--- src/rtl/fetch_stage.sv ---
// fetch_stage: registers instruction, PC and valid bit into the IF/ID boundary.
// Handles stall hold, flush bubbles and suppression of the post-reset sentinel PC.
// Optional macro FETCH_STATS_EN adds saturating fetch/bubble counters.
module fetch_stage #(
  parameter int          ADDR_W    = 6,
  parameter int          DEPTH     = 64,
  parameter logic [31:0] NOP_INSTR = 32'h00000013
) (
  input  logic              clock,
  input  logic              reset,
  input  logic [ADDR_W-1:0] pc,
  input  logic              stall,
  input  logic              flush,
  input  logic              load_en,
  input  logic [ADDR_W-1:0] load_addr,
  input  logic [31:0]       load_data,
  output logic [31:0]       instr,
  output logic [ADDR_W-1:0] instr_pc,
  output logic              instr_valid
`ifdef FETCH_STATS_EN
  ,
  output logic [15:0]       fetch_count,
  output logic [15:0]       bubble_count
`endif
);

  // PRIME waits for the sentinel PC to pass; RUN fetches normally
  typedef enum logic {PRIME, RUN} state_e;

  state_e              state_q, state_d;
  logic [31:0]         mem [DEPTH];
  logic [31:0]         rd_data;
  logic [31:0]         instr_q, instr_d;
  logic [ADDR_W-1:0]   instr_pc_q, instr_pc_d;
  logic                instr_valid_q, instr_valid_d;
  logic                capture;

  // Instruction store write port: active in every state and never cleared by reset
  always_ff @(posedge clock) begin
    if (load_en) mem[load_addr] <= load_data;
  end

  assign rd_data = mem[pc];

  // State register
  always_ff @(posedge clock or posedge reset) begin
    if (reset) state_q <= PRIME;
    else       state_q <= state_d;
  end

  // Next state: a load restarts priming, leaving PRIME needs a non-stalled edge
  always_comb begin
    state_d = state_q;
    if (load_en)                         state_d = PRIME;
    else if (state_q == PRIME && !stall) state_d = RUN;
  end

  // Output decision: capture=0 means hold the IF/ID contents; default capture is a bubble
  always_comb begin
    capture       = 1'b0;
    instr_d       = NOP_INSTR;
    instr_pc_d    = pc;
    instr_valid_d = 1'b0;
    if (load_en) begin
      capture = 1'b1;
    end else if (state_q == PRIME) begin
      capture = !stall;
    end else if (flush) begin
      capture = 1'b1;
    end else if (!stall) begin
      capture       = 1'b1;
      instr_d       = rd_data;
      instr_valid_d = 1'b1;
    end
  end

  // IF/ID boundary register, reset to a bubble carrying the sentinel PC
  always_ff @(posedge clock or posedge reset) begin
    if (reset) begin
      instr_q       <= NOP_INSTR;
      instr_pc_q    <= {ADDR_W{1'b1}};
      instr_valid_q <= 1'b0;
    end else if (capture) begin
      instr_q       <= instr_d;
      instr_pc_q    <= instr_pc_d;
      instr_valid_q <= instr_valid_d;
    end
  end

  assign instr       = instr_q;
  assign instr_pc    = instr_pc_q;
  assign instr_valid = instr_valid_q;

`ifdef FETCH_STATS_EN
  logic [15:0] fetch_count_q, fetch_count_d;
  logic [15:0] bubble_count_q, bubble_count_d;

  // Count each capturing edge as a fetch or a bubble; holds count neither; saturate
  always_comb begin
    fetch_count_d  = fetch_count_q;
    bubble_count_d = bubble_count_q;
    if (capture && instr_valid_d && fetch_count_q != 16'hFFFF)
      fetch_count_d = fetch_count_q + 16'd1;
    if (capture && !instr_valid_d && bubble_count_q != 16'hFFFF)
      bubble_count_d = bubble_count_q + 16'd1;
  end

  // Counter registers
  always_ff @(posedge clock or posedge reset) begin
    if (reset) begin
      fetch_count_q  <= 16'd0;
      bubble_count_q <= 16'd0;
    end else begin
      fetch_count_q  <= fetch_count_d;
      bubble_count_q <= bubble_count_d;
    end
  end

  assign fetch_count  = fetch_count_q;
  assign bubble_count = bubble_count_q;
`endif

endmodule

--- config.mk ---
export PLATFORM = ihp-sg13g2
export DESIGN_NAME = fetch_stage
export DESIGN_NICKNAME = d
export VERILOG_FILES = /design/src/rtl/fetch_stage.sv
export SDC_FILE = /design/constraint.sdc
export NUM_CORES = 2
export LEC_CHECK = 0
export BUFFER_PORTS_ARGS = -buffer_cell sg13g2_buf_2
export CORE_MARGIN = 24
export CORE_UTILIZATION = 60
export DETAILED_ROUTE_END_ITERATION = 10
export PLACE_DENSITY = 0.8
export REMOVE_ABC_BUFFERS = 1
export SYNTH_ARGS = -nofsm -noshare
export SYNTH_HDL_FRONTEND = slang
export SYNTH_SLANG_ARGS = --single-unit
export TNS_END_PERCENT = 20
--- constraint.sdc ---
create_clock -name clock -period 1.6 [get_ports clock]
set_input_delay 0.08 -clock clock [delete_from_list [all_inputs] [get_ports clock]]
set_output_delay 0.08 -clock clock [all_outputs]
set_load 0.02 [all_outputs]
# After elaboration in Yosys (flattened, before gate mapping)
# Memory sizes are Yosys's and may differ from the RTL's.
# Cells that the tools add are included.
op_classes:
  n_mux: 15
  bitwise_logic: 1
  reduce_logical: 3
ops:
  columns: ["op", "count"]
  rows:
  - ["32-bit 2-to-1 mux", 4]
  - ["1-bit 2-to-1 mux", 11]
  - ["2-bit nonzero test", 1]
  - ["1-bit logical AND", 1]
  - ["1-bit logical NOT", 1]
  - ["1-bit inverter", 1]
word_totals:
  reg_bits: 40
  mem_bits_rw: 2048
  in_bits: 49
  out_inout_bits: 39
  elab_cells: 24
  mem_count: 1
mem_list:
  columns: ["memory", "words", "word_bits", "rd", "rd_clocked_by_memory_dff", "wr", "line_no", "rtl"]
  rows:
  - ["mem", 64, 32, 1, 0, 1, "31", "logic [31:0] mem [DEPTH];"]

# Longest topological paths before layout
# An unclocked memory read counts as a cell.
logic_depth:
  word_depth: 5
  mapped_depth: 10
  mapped_depth_nobuf: 6

# Worst setup path after synthesis
# Ideal clock, no wire load.
synth_timing:
  kind: "input -> register"
  startpoint: "in pc[2]"
  endpoint: "reg instr_q[3] (netlist: instr[3])"
  setup_ps: 122
  arrival_time_ps: 983
  t_required_ps: 1478
  slack_ps: 495
  cell_stages: 8
  path_buffers: 4
  path_cell_list: "buf_16 > buf_16 > buf_16 > buf_16 > mux4_1 > mux4_1 > a221oi_1 > nand2_1"
synth_between:
  elab_chain_cells: 5
synth_rtl:
  columns: ["element", "line_no", "rtl"]
  rows:
  - ["from (decl)", "11", "input logic [ADDR_W-1:0] pc,"]
  - ["memory read 64 x 32 bit", null, null]
  - ["32-bit 2-to-1 mux", "70", "end else if (!stall) begin"]
  - ["32-bit 2-to-1 mux", "68", "end else if (flush) begin"]
  - ["32-bit 2-to-1 mux", "66", "end else if (state_q == PRIME) begin"]
  - ["32-bit 2-to-1 mux", "64", "if (load_en) begin"]
  - ["to (signal assigned)", "84", "instr_q <= instr_d;"]
  - ["to (decl)", "33", "logic [31:0] instr_q, instr_d;"]
# No other way between the ends.
# A chain may end at the register's enable or synchronous reset.

# Worst setup path in the final report
layout_timing:
  startpoint: "reg state_q"
  endpoint: "reg instr_q[21] (netlist: instr[21])"
layout_between:
  elab_chain_cells: 2
  word_cells_on_any_way: 4
layout_rtl:
  columns: ["element", "line_no", "rtl"]
  rows:
  - ["from (decl)", "30", "state_e state_q, state_d;"]
  - ["from (signal assigned)", "48", "else state_q <= state_d;"]
  - ["32-bit 2-to-1 mux / 1-bit 2-to-1 mux (equally long branches)", "66", null]
  - ["32-bit 2-to-1 mux / 1-bit 2-to-1 mux (equally long branches)", "64", null]
# Parallel ways exist; a longest one is shown, timed or not.

==> summary.md <==
| Metric | Value |
|---|---|
| Status | finished, violations left |
| Failing checks | fanout limit |
| Setup Viol. Count Final | 0 |
| PortBufs | between 80 and 90 |
| Antenna Nets Post-Route | 0 |
| WHS Path Cells | 6 |
| Final hold violation count | 0 |
| Initial antenna violation count | 6 |
| Final hold slack | between 0.15 and 0.2 ns |
| Overflow after GRT | 0 |
| Setup_tns | 0 ns |
| H-tree Lvls | 6 |
| Crit path time final | ~1.6 ns |
| Final Max Tran Viols | 0 |
| Slew @ Worst Pin | roughly 0.54 ns |
| DRT iter0 DRCs | 4081 |
| Vias per cell | around 6.5 |
| Worst Path Required | 1.92 ns |
| Crit end category | flip-flop |
| Drt wl/cell | 43.0 um |
| Die Wd | 597 um |
| RD Place Congestion | between 0.4 and 0.5 |
| Largest net degree at the start of global routing | 17 |
| Synth cell types | 37 |
| Fmax | roughly 630 MHz |
| Vias | 60.6k |
| Core box area | between 200000 and 300000 um^2 |
| Mapped Cells | between 6k and 7k |
| Worst relative slew slack | 78.5% |
| MaxCap Viol Count | 0 |
| Die Ht | around 600 um |
| Routed WL | 400000 um |
| Clk root buf | buf_16 |
| Post-synth top area share | between 50% and 60% |
| Peak VDD IR | 0.0145 V |
| Core Util, Final | 72.4% |
| Power per cell area | around 660 nW/um^2 |
| Clk pin slew, worst setup/hold paths | about 0.02 ns |
| Cell area after synthesis | 181000 um^2 |
| WS Path Type | reg -> reg |
| Share of layout cells above drive strength 1 | roughly 13% |
| CTS max path bufs | 4 |
| Area leader, netlist | dfrbpq_1 |
| Syn_area_per_cell | 28.8 um^2 |
| Latest clock arrival within the worst-skew pair | 0.45 ns |
| Unrepaired setup endpoints after global routing | yes |
| First-pass GRT wire length | between 500000 and 600000 um |
| Row Count | ~140 |
| Effective utilization at floorplan | 60.5% |
| Die area | between 300000 and 400000 um^2 |
| Share of the yosys chip area belonging to registers | between 50% and 60% |
| Largest cells by area after synthesis | dfrbpq_1 (57%), mux2_1 (21%), mux4_1 (11%) |
| Crit path DAT | approximately 1.9 ns |
| Clock skew | roughly 0.014 ns |
| P_leak | approximately 7 uW |
| CTS Sinks | roughly 2.1k |
| Gr usage total | around 14% |
| Drt pass-1 iters | 5 |
| Synth Register Bits | roughly 2.1k |
| CTS buffer count | ~340 |
| Max-fanout violation count | 2 |
| Nets | 9345 |
| I/O pin count | 88 |
| Power Total | about 140000 uW |
| CP Max Fanout | 6 |
| Tap cells | 0 |
| Crit start category | flip-flop |
| Tcrit/Tclk final | between 90% and 100% |
| DRC | 0 |
| DPL Wire Length | just under 300000 um |
| Ys Warns | 1 |
| Worst r2r path cells | 8 |
| Layout area overhead | 19.6% |
| Post CTS Setup Buffer Count | 0 |
| CTS tree | built |
| Worst Hold Class | in -> reg |
| Vias in the first global route | between 60k and 70k |
power breakdown:
group	switching, uW	internal, uW
combinational	4500	6610
sequential	2530	79700
clock	16200	32500
total	23300	119000
per-layer routing:
metal   GRT usage [%]  vias up  part of all wire [%]  routed length [um]
Metal1              -    29300                     -                   -
Metal2           34.0    29400                    51              205000
Metal5         0.0615        -                  0.29                1170
Metal4          0.759       73                   4.3               17300
Metal3           22.8     1843                    44              176000
per-stage QoR:
| stage | instances | instance area (um^2) | setup WS, ns |
|---|---|---|---|
| 2_1_floorplan | 7569 | 183000 | -0.292 |
| 3_3_place_gp | 8913 | 199000 | -0.395 |
| 3_5_place_dp | 8915 | 199000 | -0.427 |
| 4_1_cts | 9309 | 216000 | -0.0131 |
| 5_1_grt | 9309 | 216000 | -0.0622 |
| 6_report | 9312 | 216000 | 0.0186 |
worst paths after layout:
check                                         from                      end  slack, ns
max                            state_q$_DFFE_PP0P_    instr[21]$_DFFE_PP0P_       0.02
min                                          pc[5]    instr[13]$_DFFE_PP0P_       0.20
max reg2reg                    state_q$_DFFE_PP0P_    instr[21]$_DFFE_PP0P_       0.02
min reg2reg                instr_pc[3]$_DFFE_PP1P_  instr_pc[3]$_DFFE_PP1P_       0.30
max in group asynchronous                    reset    instr[22]$_DFFE_PP0P_       0.83
min in group asynchronous                    reset     instr[6]$_DFFE_PP0P_       0.33
kinds of logic (layout without fill, tap and decap cells):
| family | Yosys count | in the layout | synth area share, % |
|---|---|---|---|
| flip-flops | 2088 | 2088 | 56.6 |
| AO/OA/AOI/OAI | 317 | 317 | 1.83 |
| buffers and inverters | 781 | 1764 | 7.27 |
| other | 1 | 2051 | 0.00402 |
| multiplexers | 2618 | 2618 | 32.0 |
| AND/OR/NAND/NOR | 474 | 474 | 2.31 |
layout make-up:
type | instances | area, um^2
Antenna cell | 3 | 16.3
Clock buffer | 357 | 16200
Fill cell | 11100 | 82500
Inverter | 24 | 140
Multi-Input combinational cell | 3409 | 65300
Sequential cell | 2088 | 102000
Tie cell | 2048 | 14900
Timing Repair Buffer | 1383 | 17400
state kept, by name (all words and copies together) (netlist names):
signal	count
state_q	1
mem	2048
instr_pc	6
instr	32
instr_valid	1
worst max-delay path, stage by stage, from the launching register on:
cell and delay, ns:
dfrbpq_1 0.24, nor2b_2 0.16, and2_1 0.20, buf_1 0.19, buf_2 0.20, nand2_1 0.10, a221oi_1 0.21, o21ai_1 0.10
nand4_1 0.06
synthesized netlist by cell type, drive strengths merged:
master	n
a21o	11
a21oi	58
a221oi	42
a22oi	81
and2	30
and3	1
and4	6
buf	757
dfrbpq	2088
inv	24
mux2	2101
mux4	517
nand2	92
nand2b	104
nand3	51
nand3b	2
nand4	19
nor2	106
nor2b	31
nor3	12
nor4	8
o21ai	125
or2	10
or3	2
tiehi	1
placed cells by master (no fill, tap or decap), types with 125 or more instances in the layout:
master,netlist,final
o21ai_1,125,125
tiehi,1,2048
mux2_1,2101,2101
dfrbpq_1,2088,2088
buf_4,105,167
buf_16,43,385
mux4_1,517,517
buf_1,264,575
buf_2,36,324
buf_8,309,252
repair_timing:
action,4_1_cts,5_1_grt
endpoints found under the hold margin,400,0
setup endpoints to repair,2,11
pin swaps,0,0
resized for setup,1,6
hold buffers,37,0
(Power assumes the default switching activity.)
